$ cat src/rtl/qr_sched_pkg.sv
// Shared types and constants for the 4x4 QR triangularization scheduler:
// scheme selects, FSM states, the fixed Givens step table and tag layout.
package qr_sched_pkg;

  typedef logic [1:0] lane_t;
  typedef logic [2:0] step_idx_t;

  typedef struct packed {
    lane_t row_a;
    lane_t row_b;
    lane_t col;
  } step_t;

  typedef struct packed {
    logic  valid;
    lane_t row_a;
    lane_t row_b;
    lane_t col;
  } tag_t;

  typedef enum logic [1:0] {
    IDLE,
    RUN,
    DONE
  } state_e;

  // PE0 vectors pair0 and rotates pair1; PE1 rotates both pairs by PE0's angle.
  localparam logic [1:0] SCHEME_VEC_ROT = 2'd2;
  localparam logic [1:0] SCHEME_ROT     = 2'd2;

  localparam int unsigned NUM_STEPS   = 6;
  localparam step_idx_t   STEPS_DONE  = 3'd6;

  localparam step_t STEP_TABLE [NUM_STEPS] = '{
    '{row_a: 2'd2, row_b: 2'd3, col: 2'd0},
    '{row_a: 2'd1, row_b: 2'd2, col: 2'd0},
    '{row_a: 2'd0, row_b: 2'd1, col: 2'd0},
    '{row_a: 2'd2, row_b: 2'd3, col: 2'd1},
    '{row_a: 2'd1, row_b: 2'd2, col: 2'd1},
    '{row_a: 2'd2, row_b: 2'd3, col: 2'd2}
  };

  // Columns c..3 are rewritten by a step with base column c.
  function automatic logic [3:0] col_mask(input lane_t c);
    return 4'b1111 << c;
  endfunction

endpackage

$ cat src/rtl/qr_sched_pipe.sv
// In-flight step tracker: a DEPTH-stage tag shift pipe whose last stage is
// the writeback slot, plus the OR of all rows currently held by a step.
module qr_sched_pipe
  import qr_sched_pkg::*;
#(
  parameter int unsigned DEPTH = 4
) (
  input  logic       clk,
  input  logic       rst,
  input  logic       push,
  input  step_t      push_step,
  output tag_t       wb_tag,
  output logic [3:0] busy_rows,
  output logic       last_wb
);

  tag_t pipe [DEPTH];

  always_ff @(posedge clk) begin
    if (rst) begin
      for (int unsigned i = 0; i < DEPTH; i++) pipe[i] <= '0;
    end else begin
      if (push) begin
        pipe[0] <= '{valid: 1'b1, row_a: push_step.row_a,
                     row_b: push_step.row_b, col: push_step.col};
      end else begin
        pipe[0] <= '0;
      end
      for (int unsigned i = 1; i < DEPTH; i++) pipe[i] <= pipe[i-1];
    end
  end

  assign wb_tag = pipe[DEPTH-1];

  // A row stays busy through its writeback cycle, so the last stage counts too.
  always_comb begin
    busy_rows = '0;
    for (int unsigned i = 0; i < DEPTH; i++) begin
      if (pipe[i].valid) begin
        busy_rows[pipe[i].row_a] = 1'b1;
        busy_rows[pipe[i].row_b] = 1'b1;
      end
    end
  end

  always_comb begin
    last_wb = pipe[DEPTH-1].valid;
    for (int unsigned i = 0; i + 1 < DEPTH; i++) begin
      if (pipe[i].valid) last_wb = 1'b0;
    end
  end

endmodule

$ cat src/rtl/qr_scheduler.sv
// Issue/writeback sequencer for one 4x4 Givens triangularization run; holds
// each step until both of its rows are free of in-flight work.
module qr_scheduler
  import qr_sched_pkg::*;
#(
  parameter int unsigned PE_LAT   = 4,
  parameter int unsigned BITWIDTH = 18
) (
  input  logic       clk,
  input  logic       rst,
  input  logic       start_i,
  output logic       busy_o,
  output logic       done_o,
  output logic       rd_en_o,
  output logic [1:0] rd_row_a_o,
  output logic [1:0] rd_row_b_o,
  output logic [1:0] rd_col_o,
  output logic [1:0] pe0_valid_o,
  output logic [1:0] pe1_valid_o,
  output logic [1:0] pe0_scheme_o,
  output logic [1:0] pe1_scheme_o,
  output logic       wr_en_o,
  output logic [1:0] wr_row_a_o,
  output logic [1:0] wr_row_b_o,
  output logic [1:0] wr_col_o,
  output logic [3:0] wr_col_mask_o,
  output logic [2:0] step_o
);

  if (PE_LAT < 1 || BITWIDTH < 1) begin : g_param_check
    $error("qr_scheduler: PE_LAT and BITWIDTH must be at least 1");
  end

  state_e     state, state_next;
  step_idx_t  step_cnt;
  step_t      cur;
  logic       issue;
  tag_t       wb_tag;
  logic [3:0] busy_rows;
  logic       last_wb;

  qr_sched_pipe #(.DEPTH(PE_LAT)) u_pipe (
    .clk       (clk),
    .rst       (rst),
    .push      (issue),
    .push_step (cur),
    .wb_tag    (wb_tag),
    .busy_rows (busy_rows),
    .last_wb   (last_wb)
  );

  always_ff @(posedge clk) begin
    if (rst) state <= IDLE;
    else     state <= state_next;
  end

  always_comb begin
    state_next = state;
    case (state)
      IDLE:    if (start_i) state_next = RUN;
      RUN:     if (step_cnt == STEPS_DONE && last_wb) state_next = DONE;
      DONE:    state_next = IDLE;
      default: state_next = IDLE;
    endcase
  end

  // Cleared while in DONE so the counter already reads 0 on return to IDLE.
  always_ff @(posedge clk) begin
    if (rst || state == DONE) step_cnt <= '0;
    else if (issue)           step_cnt <= step_cnt + 3'd1;
  end

  always_comb begin
    cur = '0;
    if (step_cnt != STEPS_DONE) cur = STEP_TABLE[step_cnt];
  end

  always_comb begin
    issue = (state == RUN) && (step_cnt != STEPS_DONE) &&
            !busy_rows[cur.row_a] && !busy_rows[cur.row_b];

    busy_o        = (state == RUN);
    done_o        = (state == DONE);
    step_o        = step_cnt;
    rd_en_o       = 1'b0;
    rd_row_a_o    = '0;
    rd_row_b_o    = '0;
    rd_col_o      = '0;
    pe0_valid_o   = '0;
    pe1_valid_o   = '0;
    pe0_scheme_o  = '0;
    pe1_scheme_o  = '0;
    wr_en_o       = 1'b0;
    wr_row_a_o    = '0;
    wr_row_b_o    = '0;
    wr_col_o      = '0;
    wr_col_mask_o = '0;

    if (issue) begin
      rd_en_o      = 1'b1;
      rd_row_a_o   = cur.row_a;
      rd_row_b_o   = cur.row_b;
      rd_col_o     = cur.col;
      pe0_valid_o  = '1;
      pe1_valid_o  = '1;
      pe0_scheme_o = SCHEME_VEC_ROT;
      pe1_scheme_o = SCHEME_ROT;
    end

    if (wb_tag.valid) begin
      wr_en_o       = 1'b1;
      wr_row_a_o    = wb_tag.row_a;
      wr_row_b_o    = wb_tag.row_b;
      wr_col_o      = wb_tag.col;
      wr_col_mask_o = col_mask(wb_tag.col);
    end
  end

endmodule

$ cat config.mk
export PLATFORM = asap7
export DESIGN_NAME = qr_scheduler
export DESIGN_NICKNAME = d
export VERILOG_FILES = /design/src/rtl/qr_sched_pkg.sv /design/src/rtl/qr_sched_pipe.sv /design/src/rtl/qr_scheduler.sv
export SDC_FILE = /design/constraint.sdc
export NUM_CORES = 1
export LEC_CHECK = 0
export ABC_AREA = 1
export BUFFER_PORTS_ARGS = -buffer_cell BUFx3_ASAP7_75t_R
export CAP_MARGIN = 0
export CORE_ASPECT_RATIO = 1.5
export CORE_MARGIN = 1
export CORE_UTILIZATION = 40
export CORNER = BC
export CTS_CLUSTER_SIZE = 28
export DETAILED_ROUTE_END_ITERATION = 7
export PLACE_DENSITY = 0.62
export SLEW_MARGIN = 20
export SYNTH_ARGS = -nofsm -noshare
export SYNTH_HDL_FRONTEND = slang
export SYNTH_SLANG_ARGS = --single-unit
$ cat constraint.sdc
# times in ps, capacitances in fF
create_clock -name clk -period 370 [get_ports clk]
set_input_delay 37 -clock clk [delete_from_list [all_inputs] [get_ports clk]]
set_output_delay 37 -clock clk [all_outputs]
set_load 2 [all_outputs]
======== Word level (Yosys, flattened, before mapping) ========
Memories as Yosys holds them, arrays and structs flattened.
Index checks and enable logic that the tools add are counted.
cells by class
  $add $sub $neg .......................... 1
  order comparisons ....................... 19
  equality and inequality tests ........... 6
  shift operators ......................... 1
  multiplexer cells ....................... 57
  bitwise logic cells ..................... 13
  reduce and logical (&&, ||, !) cells .... 17
operators with widths
  kind                                                                                  number
  7-bit two-way mux                                                                     5
  2-bit by 3-bit < comparator with 1-bit output (second input constant)                 10
  4-bit bitwise OR                                                                      7
  1-bit two-way mux                                                                     23
  2-bit two-way mux                                                                     10
  4-bit two-way mux                                                                     5
  6-bit two-way mux                                                                     3
  1-bit demux with 2-bit select                                                         8
  2-bit by 1-bit greater-or-equal comparator with 1-bit output (second input constant)  8
  1-bit logical AND                                                                     12
  1-bit bitwise OR                                                                      5
  1-bit binary-select mux with 2-bit select                                             2
  4-bit greater-or-equal comparator (second input constant)                             1
  3-bit NOT with 4-bit output                                                           1
  2-bit case mux with 2 select lines                                                    1
  4-bit by 2-bit << shifter with 4-bit output (first input constant)                    1
  3-bit by 1-bit adder with 3-bit output (second input constant)                        1
  3-bit == test (second input constant)                                                 1
  3-bit != test (second input constant)                                                 1
  2-bit by 1-bit == test with 1-bit output (second input constant)                      1
  2-bit == test (second input constant)                                                 1
  1-bit zero test                                                                       2
  2-bit zero test                                                                       1
  2-bit by 1-bit != test with 1-bit output (second input constant)                      1
  other kinds (3)                                                                       3
word-level totals
  register bits ........................... 5
  bits in writable memories ............... 28
  bits in read-only memories .............. 48
  bits of input ports ..................... 3
  output and inout bits ................... 31
  logic and storage cells ................. 118
  memories ................................ 2
memory list
  memory            words  width  rd ports  clocked after Yosys merged registers in  write ports  RTL line             source
  (name not given)  8      6      1         0                                        0            qr_scheduler.sv:75   if (step_cnt != STEPS_DONE) cur = STEP_TABLE[step_cnt];
  u_pipe.pipe       4      7      4         0                                        4            qr_sched_pipe.sv:17  tag_t pipe [DEPTH];

======== Longest topological paths before layout ========
Gate-level depths: netlist of run 1.
  depth in word-level cells ............... 25
  mapped depth ............................ 11
  depth with buffers taken out ............ 11

======== Modules after synthesis ========
Synthesis of run 1 repeated with hierarchy kept, for this count alone.
unflattened totals
  cells, all modules ...................... 244
  area, all modules ....................... 28.489 sq um
by module, submodules not included
  module         instances  cells an instance  area each (sq um)  seq. area each (sq um)
  qr_sched_pipe  1          152                18.415             8.165
  qr_scheduler   1          92                 10.075             1.458

======== Worst setup path after synthesis of run 1 ========
No wires, ideal clock.
  kind .................................... reg-to-output
  from .................................... reg step_cnt[0] (netlist: step_o[0])
  to ...................................... out rd_col_o[0]
  arrival ................................. 192.4 ps
  required time ........................... 333.0 ps
  path slack .............................. 140.6 ps
  stages on the path, launching flop included .. 11
  buffers on the path ..................... 1
  cells stage by stage .................... DFFHQNx1 -> INVx4 -> NAND2x2 -> NAND2x2 -> OAI21x1 -> INVx2 -> OAI21x1 -> INVx1 -> NOR2x2 -> BUFx6f -> AND3x1
between the ends
  word-level cells in the longest chain between the ends .. 11
  elaborated cells on any way between the ends .. 16
  those cells by class .................... 1 x eq/ne; 8 x mux; 1 x bitwise; 5 x reduce/logical; 1 x memory
ends and longest elaborated chain
  item                                                  RTL line            source
  start, declared                                       qr_scheduler.sv:35  step_idx_t step_cnt;
  start signal, assigned                                qr_scheduler.sv:70  else if (issue) step_cnt <= step_cnt + 3'd1;
  3-bit NOT with 4-bit output (implied by the code)     qr_scheduler.sv:75
  memory 8 x 6 bit                                      n/a
  6-bit two-way mux (implied by the code) (2 in a row)  qr_scheduler.sv:75
  6-bit two-way mux                                     qr_scheduler.sv:75
  1-bit binary-select mux with 2-bit select             qr_scheduler.sv:80  !busy_rows[cur.row_a] && !busy_rows[cur.row_b];
  1-bit two-way mux (implied by the code)               qr_scheduler.sv:80
  1-bit zero test                                       qr_scheduler.sv:80
  1-bit logical AND                                     qr_scheduler.sv:79  issue = (state == RUN) && (step_cnt != STEPS_DONE) &&
  1-bit logical AND                                     qr_scheduler.sv:80
  2-bit two-way mux (*)                                 qr_scheduler.sv:99  if (issue) begin
  end, declared                                         qr_scheduler.sv:17  output logic [1:0] rd_col_o,
Every way passes the cells marked *; elsewhere a longest branch is shown, timed or not. The select of a mux whose other input is x is not followed.

==> results of run 1 <==
## layout make-up
cell class | instances | area (µm²)
inverters | 26 | 1.28
well taps | 72 | 2.10
fillers | 347 | 33.5
tie cells | 2 | 0.0875
multi-input cells | 131 | 13.6
clock buffers | 6 | 0.598
repair buffers | 31 | 2.71
flip-flops and latches | 33 | 9.62
## Yosys cell counts (all sizes together)
cell	count	area (µm²)
NOR2	57	5.16
DFFHQN	33	9.62
INV	26	1.28
NAND2	20	1.98
BUF	16	1.33
OAI21	12	1.40
AND3	9	0.787
NAND3	6	1.09
AOI21	5	0.583
AOI22	4	0.583
AND2	3	0.262
AND4	3	0.306
AO21	3	0.262
OA21	3	0.306
NOR3	2	0.321
AND5	1	0.117
AO22	1	0.131
OA211	1	0.117
TIELO	1	0.0437
XOR2	1	0.160
## registers in the layout, indices dropped and copies added (netlist names)
signal       flops
u_pipe.pipe     28
step_o           3
state            2
## metrics by stage
stage / hold slack [ps] / cells / utilization / cell area, µm²
2_1_floorplan: 29.8 / 208 / - / 25.9
3_3_place_gp: 29.9 / 295 / 0.463 / 29.4
3_5_place_dp: 30.2 / 295 / 0.463 / 29.4
4_1_cts: 25.0 / 301 / 0.472 / 30.0
5_1_grt: 26.2 / 301 / 0.472 / 30.0
6_report: 24.6 / 301 / 0.472 / 30.0
## where the power goes
group / switching [mW] / internal (mW) / total [mW]
Clock: 0.0417 / 0.0364 / 0.0782
Sequential: 0.00716 / 0.139 / 0.146
Combinational: 0.0278 / 0.0177 / 0.0455
Total: 0.0766 / 0.193 / 0.269
## layer usage
layer  wire, µm  share of wire  global-route usage
M7            0              0                   0
M6            0              0                   0
M5           13          0.030              0.0191
M4           33          0.076              0.0262
M3          242           0.56               0.134
M2          145           0.33              0.0961
## kinds of logic after synthesis
family	after synthesis	synth area share
AND/OR/NAND/NOR	101	0.388
XOR/XNOR	1	0.00620
buffers and inverters	42	0.101
flip-flops	33	0.372
AO/OA/AOI/OAI	29	0.131
other	1	0.00169
## worst reg2reg max path, stage by stage (launching register included)
cell and delay (ps):
DFFHQNx1 72, NOR2x1 25, NAND2x1 12, AND3x1 22, NAND3x1 11, INVx1 13, NOR2x2 15, NOR2x2 19
NAND2x2 15, NOR2x1 10
## worst min path at each step
stage                                        end  slack (ps)                          from  cells past startpoint
floorplan              u_pipe.pipe[1][1]$_DFF_P_          30     u_pipe.pipe[0][1]$_DFF_P_                      1
global placement    u_pipe.pipe[3][0]$_SDFF_PP0_          30  u_pipe.pipe[2][0]$_SDFF_PP0_                      1
detailed placement  u_pipe.pipe[2][1]$_SDFF_PP0_          30     u_pipe.pipe[1][1]$_DFF_P_                      1
CTS                 u_pipe.pipe[3][1]$_SDFF_PP0_          25                           rst                      2
global route        u_pipe.pipe[3][1]$_SDFF_PP0_          26                           rst                      2
finish                 u_pipe.pipe[1][0]$_DFF_P_          25                           rst                      2
## placed cells by master, fill, tap and decap left out, types with 4 or more instances in the layout
cell      count
AND3x1        9
OAI21x1      12
NAND3x1       5
INVx1        21
DFFHQNx1     33
NAND2x2       4
BUFx2         5
NAND2x1      16
AOI21x1       5
NOR2x1       54
AOI22x1       4
BUFx3        31
==> results.yml, run 1 <==
timing:
  tightest_slew_ps: 78.2
  finalSetupTns_ps: 0
  fin_crit_ps: 295
  fin_crit_sh: 0.798
  fin_skew_ps: 3.32
  setup_viol: 0
  rsz0062_at_grt: "no"
  drv_slew: 0
  hold_viol_final: 0
  max_freq_mhz: 3390
  fin_ws_ps: 74.9
  relSlewSlack: 0.756
routing:
  drt_iter0_markers: 30
  vias: 1583
  viasPerCell: 5.26
  dr.pass1.iters: 2
  postRouteAntennaNets: 0
  wl_per_cell_um: 1.45
  drc: 0
  finalWirelength_um: 435
layout:
  drive_gt1_frac: 0.253
  area_delta_synth_final_pct: 16.0
  diodes: 0
  nets: 233
setup_path:
  required_ps: 333
  r2r_slack_ps: 148
  crit_type: "reg -> out"
  cp-startpoint: "u_pipe.pipe[3][6]$_SDFF_PP0_"
  critPathBufInv: 1
  slowest_delay_ps: 72
  path_depth: 7
  reg2reg_from: "u_pipe.pipe[3][6]$_SDFF_PP0_"
  crit_fanout: 12
  rr_endpoint: "u_pipe.pipe[0][3]$_DFF_P_"
  crit_path_end_kind: "output pin"
  cp-start-kind: "flop"
  cp_slowest_cell: "DFFHQNx1"
  setup.worst_path.end: "rd_row_a_o[0]"
  cpLargestDelayFamily: "simple AND/OR/NAND/NOR gates"
  cp_cell_sequence: "NOR2x1 -> NAND2x1 -> AND3x1 -> NAND3x1 -> NAND2x1 -> AND3x1 -> BUFx3"
  arrival_ps: 258
  reg2reg_depth: 9
floorplanning:
  die_w_um: 8.56
  die-area_um2: 101
  core_area_um2: 63.5
  io_pins: 34
  rows: 36
  start_util: 0.407
  die_height_um: 11.8
logic_synthesis:
  synth-seq-area-share: 0.372
  synth.distinct_cells: 28
  synth_area_per_cell_um2: 0.125
  synthCells: 207
  yosys_warnings: 1
  synth-seq-cells: 33
  syn-cell-area_um2: 25.9
power_and_ir_drop:
  worst_ir_drop_vdd_v: 0.00240
  fin_total_pwr_uw: 269
  leakagePower_nw: 17.3
  power_density_nw_per_um2: 8990
place:
  port_buffers: 31
  gp_congestion: 0.572
  hpwl_um: 366
  pre_cts_slack_ps: 118
clock_network:
  postCtsHoldBufs: 0
  cts_max_path_buffers: 2
  cts_tree: "done"
  cts_resized: 0
  cts.sinks: 33
  cts_max_level: 2
  clkTransAtPathRegs_ps: 21
  worstSkewPairLatency_ps: 37
  cts-root-buf: "BUFx2"
  postCtsSetupBuffers: 0
  numCtsBuffers: 5
global_route:
  grt_usage: 0.0570
  grt_overflow_total: 0
  grt_max_degree: 24
  grt_pass1_wl_um: 716
  first_global_vias: 1591
status:
  status: "complete, no violations"
worst_hold_path:
  hp-class: "in -> reg"
flow_run:
  drv_cap: 0
(Power assumes the default switching activity.)
==> inputs of run 2 (changes only) <==
Settings changed: ABC_AREA 1 to 0.
Clock period 370 ps to 300 ps, I/O delays scaled along.
==> results.yml, run 2 <==
timing:
  finalSetupTns_ps: 0
  fin_skew_ps: 2.72
  relSlewSlack: 0.752
  fin_ws_ps: 8.67
  fin_crit_ps: 291
  rsz0062_at_grt: "no"
  hold_viol_final: 0
  max_freq_mhz: 3430
  fin_crit_sh: 0.971
  setup_viol: 0
  drv_slew: 0
  tightest_slew_ps: 79.2
global_route:
  use_m3: 0.132
  first_global_vias: 1525
  grt_usage: 0.0610
  top_usage_layer: "M3"
  grtUsagem4: 0.0264
  grt_max_degree: 24
  grt_overflow_total: 0
  grt_use_m2: 0.115
  grt_pass1_wl_um: 729
setup_path:
  required_ps: 270
  crit_fanout: 9
  crit_type: "reg -> out"
  cp_slowest_cell: "DFFHQNx1"
  arrival_ps: 261
  slowest_delay_ps: 53
  cp_cell_sequence: "NAND2x1 -> XNOR2x1 -> AND4x1 -> AO31x2 -> AND2x2 -> AND3x1 -> BUFx3"
  crit_path_end_kind: "output pin"
  cp-start-kind: "flop"
logic_synthesis:
  synth-compound-area-share: 0.242
  synth_comb_area_leader: "compound AO/OA/AOI/OAI gates"
  synth-seq-area-share: 0.399
  ys_top_cells_by_count: "33 x DFFHQNx1, 30 x NOR2x1, 16 x AND3x1"
  yosys_warnings: 1
  yosys.area_share.simple: 0.239
  ys.flop_type: "DFFHQNx1"
  synth-seq-cells: 33
  synth_top_cell_by_area: "DFFHQNx1"
  synth.most_common_cell: "DFFHQNx1"
  yosys-top-cells-area: "DFFHQNx1 40%, NOR2x1 11%, AND3x1 5.8%"
  synth_area_per_cell_um2: 0.136
  syn-cell-area_um2: 24.1
  synthCells: 177
  synth-xor-area-share: 0.0139
  async_reset_ff_frac: 0
  synth_adder_area_share: 0
  synth_top_area_share: 0.399
  synth.distinct_cells: 32
routing:
  vias: 1560
  postRouteAntennaNets: 0
  dr.pass1.iters: 4
  viasPerCell: 5.76
  drt_iter0_markers: 47
  wl_per_cell_um: 1.66
  finalWirelength_um: 450
  drc: 0
floorplanning:
  die-area_um2: 96.0
  core_area_um2: 57.5
  die_w_um: 8.34
  start_util: 0.420
  io_pins: 34
  die_height_um: 11.5
  rows: 34
status:
  status: "complete, no violations"
place:
  hpwl_um: 365
  pre_cts_slack_ps: 53.9
  gp_congestion: 0.558
  postPlaceCellArea_um2: 27.5
  port_buffers: 31
clock_network:
  cts_max_level: 2
  cts.sinks: 33
  cts_max_path_buffers: 2
  cts_resized: 0
  postCtsSetupBuffers: 0
  numCtsBuffers: 5
  postCtsHoldBufs: 0
  cts_tree: "done"
  cts-root-buf: "BUFx2"
  clkTransAtPathRegs_ps: 24
  worstSkewPairLatency_ps: 38
layout:
  nFillCells: 313
  drive_gt1_frac: 0.345
  stdcell_area_um2: 28.4
  largest_register_ff_count: 28
  nets: 205
  diodes: 0
  multi_input_area_um2: 11.9
  most-common-layout-cells: "33 x BUFx3, 33 x DFFHQNx1, 30 x NOR2x1, 16 x AND3x1, 15 x INVx1"
  area_delta_synth_final_pct: 17.5
  top_register: "u_pipe.pipe"
  seqCellArea_um2: 9.62
power_and_ir_drop:
  worst_ir_drop_vdd_v: 0.00287
  leakagePower_nw: 16.6
  power_density_nw_per_um2: 14700
flow_run:
  drv_cap: 0
worst_hold_path:
  hp-class: "in -> reg"
-- run 2: layout make-up --
| type | instances | area share |
|---|---|---|
| Clock buffer | 7 | 0.0252 |
| Clock inverter | 1 | 0.00360 |
| Inverter | 19 | 0.0365 |
| Timing Repair Buffer | 33 | 0.102 |
| Multi-Input combinational cell | 108 | 0.421 |
| Sequential cell | 33 | 0.339 |
| Tap cell | 68 | 0.0699 |
| Tie cell | 2 | 0.00308 |
-- run 2: metrics by stage --
step	hold slack, ps	utilization	std cells	total power [mW]
after global routing	12.2	0.493	271	0.428
after detailed placement	30.4	0.479	263	0.307
after global placement	30.2	0.479	263	0.306
final	13.6	0.493	271	0.417
after CTS	12.6	0.493	271	0.419
after floorplan	29.9	-	178	0.290
-- run 2: layer usage --
layer | vias up | part of all wire | wire, µm
M1 | 644 | - | -
M2 | 830 | 0.34 | 155
M3 | 63 | 0.54 | 242
M4 | 23 | 0.076 | 34
M5 | 0 | 0.036 | 16
M6 | 0 | 0 | 0
M7 | - | 0 | 0
-- run 2: worst paths after layout --
| kind | startpoint | to | slack [ps] | cells after the start |
|---|---|---|---|---|
| max | step_o[2]$_SDFFE_PP0P_ | rd_col_o[1] | 9 | 7 |
| min | start_i | state[0]$_SDFFE_PP0P_ | 14 | 3 |
| max reg2reg | step_o[2]$_SDFFE_PP0P_ | u_pipe.pipe[0][1]$_DFF_P_ | 69 | 6 |
| min reg2reg | u_pipe.pipe[2][0]$_SDFF_PP0_ | u_pipe.pipe[3][0]$_SDFF_PP0_ | 30 | 1 |
-- run 2: kinds of logic (layout without fill, tap and decap cells) --
logic type	count (synthesis)	after routing
AOI/OAI and AO/OA	41	41
xor gates and xnor gates	2	2
buffers and inverters	35	60
DFF	33	33
other	1	2
and+or+nand+nor	65	65
-- run 2: power by group --
part | internal, mW | total (mW) | switching [mW]
combinational | 0.0522 | 0.107 | 0.0550
clock | 0.0558 | 0.117 | 0.0611
sequential | 0.178 | 0.193 | 0.0149
total | 0.286 | 0.417 | 0.131
-- run 2: worst max-delay path: cells and delay by family, from the launching register on --
| kind | cells | cell delay, ps |
|---|---|---|
| AO/OA/AOI/OAI | 1 | 31 |
| XOR/XNOR | 1 | 23 |
| buffers and inverters | 1 | 14 |
| flip-flops | 1 | 53 |
| AND/OR/NAND/NOR | 4 | 98 |
==> inputs of run 3 (changes only) <==
Settings changed: GPL_ROUTABILITY_DRIVEN set to 0.
Clock period 300 ps to 340 ps, I/O delays scaled along.
==> results.yml, run 3 (synthesis results as in run 2) <==
status:
  status: "complete, no violations"
routing:
  m2_length_um: 143
  vias: 1596
  drt_iter0_markers: 64
  viasPerCell: 5.93
  postRouteAntennaNets: 0
  route.m4.wl_um: 38
  drc: 0
  finalWirelength_um: 437
  wl_m3_um: 240
  dr.pass1.iters: 3
  wl_per_cell_um: 1.62
layout:
  nets: 203
  seqCellArea_um2: 9.62
  drive_gt1_frac: 0.338
  area_delta_synth_final_pct: 17.5
  multi_input_area_um2: 11.9
  utilization: 0.493
  diodes: 0
  layout_commonest_cell: "DFFHQNx1"
  nFillCells: 303
  stdcell_count: 269
  stdcell_area_um2: 28.4
  most-common-layout-cells: "33 x DFFHQNx1, 31 x BUFx3, 30 x NOR2x1, 16 x AND3x1, 15 x INVx1"
  largest_register_ff_count: 28
  top_register: "u_pipe.pipe"
power_and_ir_drop:
  worst_ir_drop_vdd_v: 0.00265
  leakagePower_nw: 16.5
  power_density_nw_per_um2: 13600
setup_path:
  cp_slowest_cell: "DFFHQNx1"
  worst_path_most_repeated_cell: "AND2x2"
  required_ps: 306
  arrival_ps: 282
  crit_type: "reg -> out"
  slowest_delay_ps: 77
  cp_cell_sequence: "AND2x2 -> OA211x2 -> AO22x1 -> AND2x2 -> AND3x1 -> BUFx3"
  crit_path_end_kind: "output pin"
  cp-start-kind: "flop"
  crit_fanout: 10
floorplanning:
  core_area_um2: 57.5
  rows: 34
  die_height_um: 11.5
  die-area_um2: 96.0
  start_util: 0.420
  die_w_um: 8.34
  io_pins: 34
timing:
  holdWs_ps: 17.1
  finalSetupTns_ps: 0
  fin_crit_sh: 0.930
  max_freq_mhz: 3160
  hold_viol_final: 0
  relSlewSlack: 0.703
  fin_crit_ps: 316
  tightest_slew_ps: 95.0
  fin_skew_ps: 3.53
  drv_slew: 0
  setup_viol: 0
  rsz0062_at_grt: "no"
worst_hold_path:
  hp-class: "in -> reg"
clock_network:
  cts_tree: "done"
  worstSkewPairLatency_ps: 38
  cts_max_path_buffers: 2
  cts-root-buf: "BUFx2"
  cts_resized: 0
  postCtsHoldBufs: 0
  cts_max_level: 2
  clkTransAtPathRegs_ps: 26
  numCtsBuffers: 5
  postCtsSetupBuffers: 0
  cts.sinks: 33
place:
  postPlaceCellArea_um2: 27.4
  port_buffers: 31
  dp_cells: 261
  hpwl_um: 346
global_route:
  grt_max_degree: 24
  grt_usage: 0.0588
  first_global_vias: 1534
  grt_overflow_total: 0
  grt_pass1_wl_um: 719
flow_run:
  drv_cap: 0
-- run 3: cell types whose count changed in the layout (fill, tap and decap cells not counted) --
cell	change
INVx3	+1
BUFx24	+1
BUFx3	-2
INVx5	-1
BUFx12	-1
-- run 3: per-layer routing --
layer	track usage	up-vias	share of wire
M7	0	-	0
M6	0	0	0
M5	0.0195	0	0.032
M4	0.0290	22	0.087
M3	0.126	87	0.55
M2	0.111	847	0.33
M1	-	640	-
-- run 3: critical path: cells and delay by family (launching register included) --
family | cells | cell delay, ps
AND/OR/NAND/NOR | 3 | 82
buffers and inverters | 1 | 14
flip-flops | 1 | 77
AO/OA/AOI/OAI | 2 | 68
-- run 3: final timing paths --
path	start	to	slack, ps	cells after the start
setup / recovery	step_o[0]$_SDFFE_PP0P_	rd_col_o[1]	24	6
hold reg to reg	u_pipe.pipe[2][0]$_SDFF_PP0_	u_pipe.pipe[3][0]$_SDFF_PP0_	29	1
setup reg to reg	step_o[0]$_SDFFE_PP0P_	u_pipe.pipe[0][1]$_DFF_P_	96	6
hold / removal	start_i	state[0]$_SDFFE_PP0P_	17	3
-- run 3: area by class of cell --
class                           instances  area share
Clock buffer                            7      0.0324
Clock inverter                          1     0.00257
Inverter                               19      0.0365
Multi-Input combinational cell        108       0.421
Sequential cell                        33       0.339
Tap cell                               68      0.0699
Tie cell                                2     0.00308
Timing Repair Buffer                   31      0.0956
-- run 3: where the power goes --
group / switching, mW / internal, mW
registers: 0.0151 / 0.157
logic: 0.0458 / 0.0454
clock network: 0.0536 / 0.0675
-- run 3: stage by stage --
| step | setup WS, ps | power [mW] |
|---|---|---|
| 6_report | 23.8 | 0.385 |
| 5_1_grt | 16.7 | 0.396 |
| 4_1_cts | 26.2 | 0.387 |
| 3_5_place_dp | 73.2 | 0.269 |
| 3_3_place_gp | 75.8 | 0.269 |
| 2_1_floorplan | 114 | 0.256 |
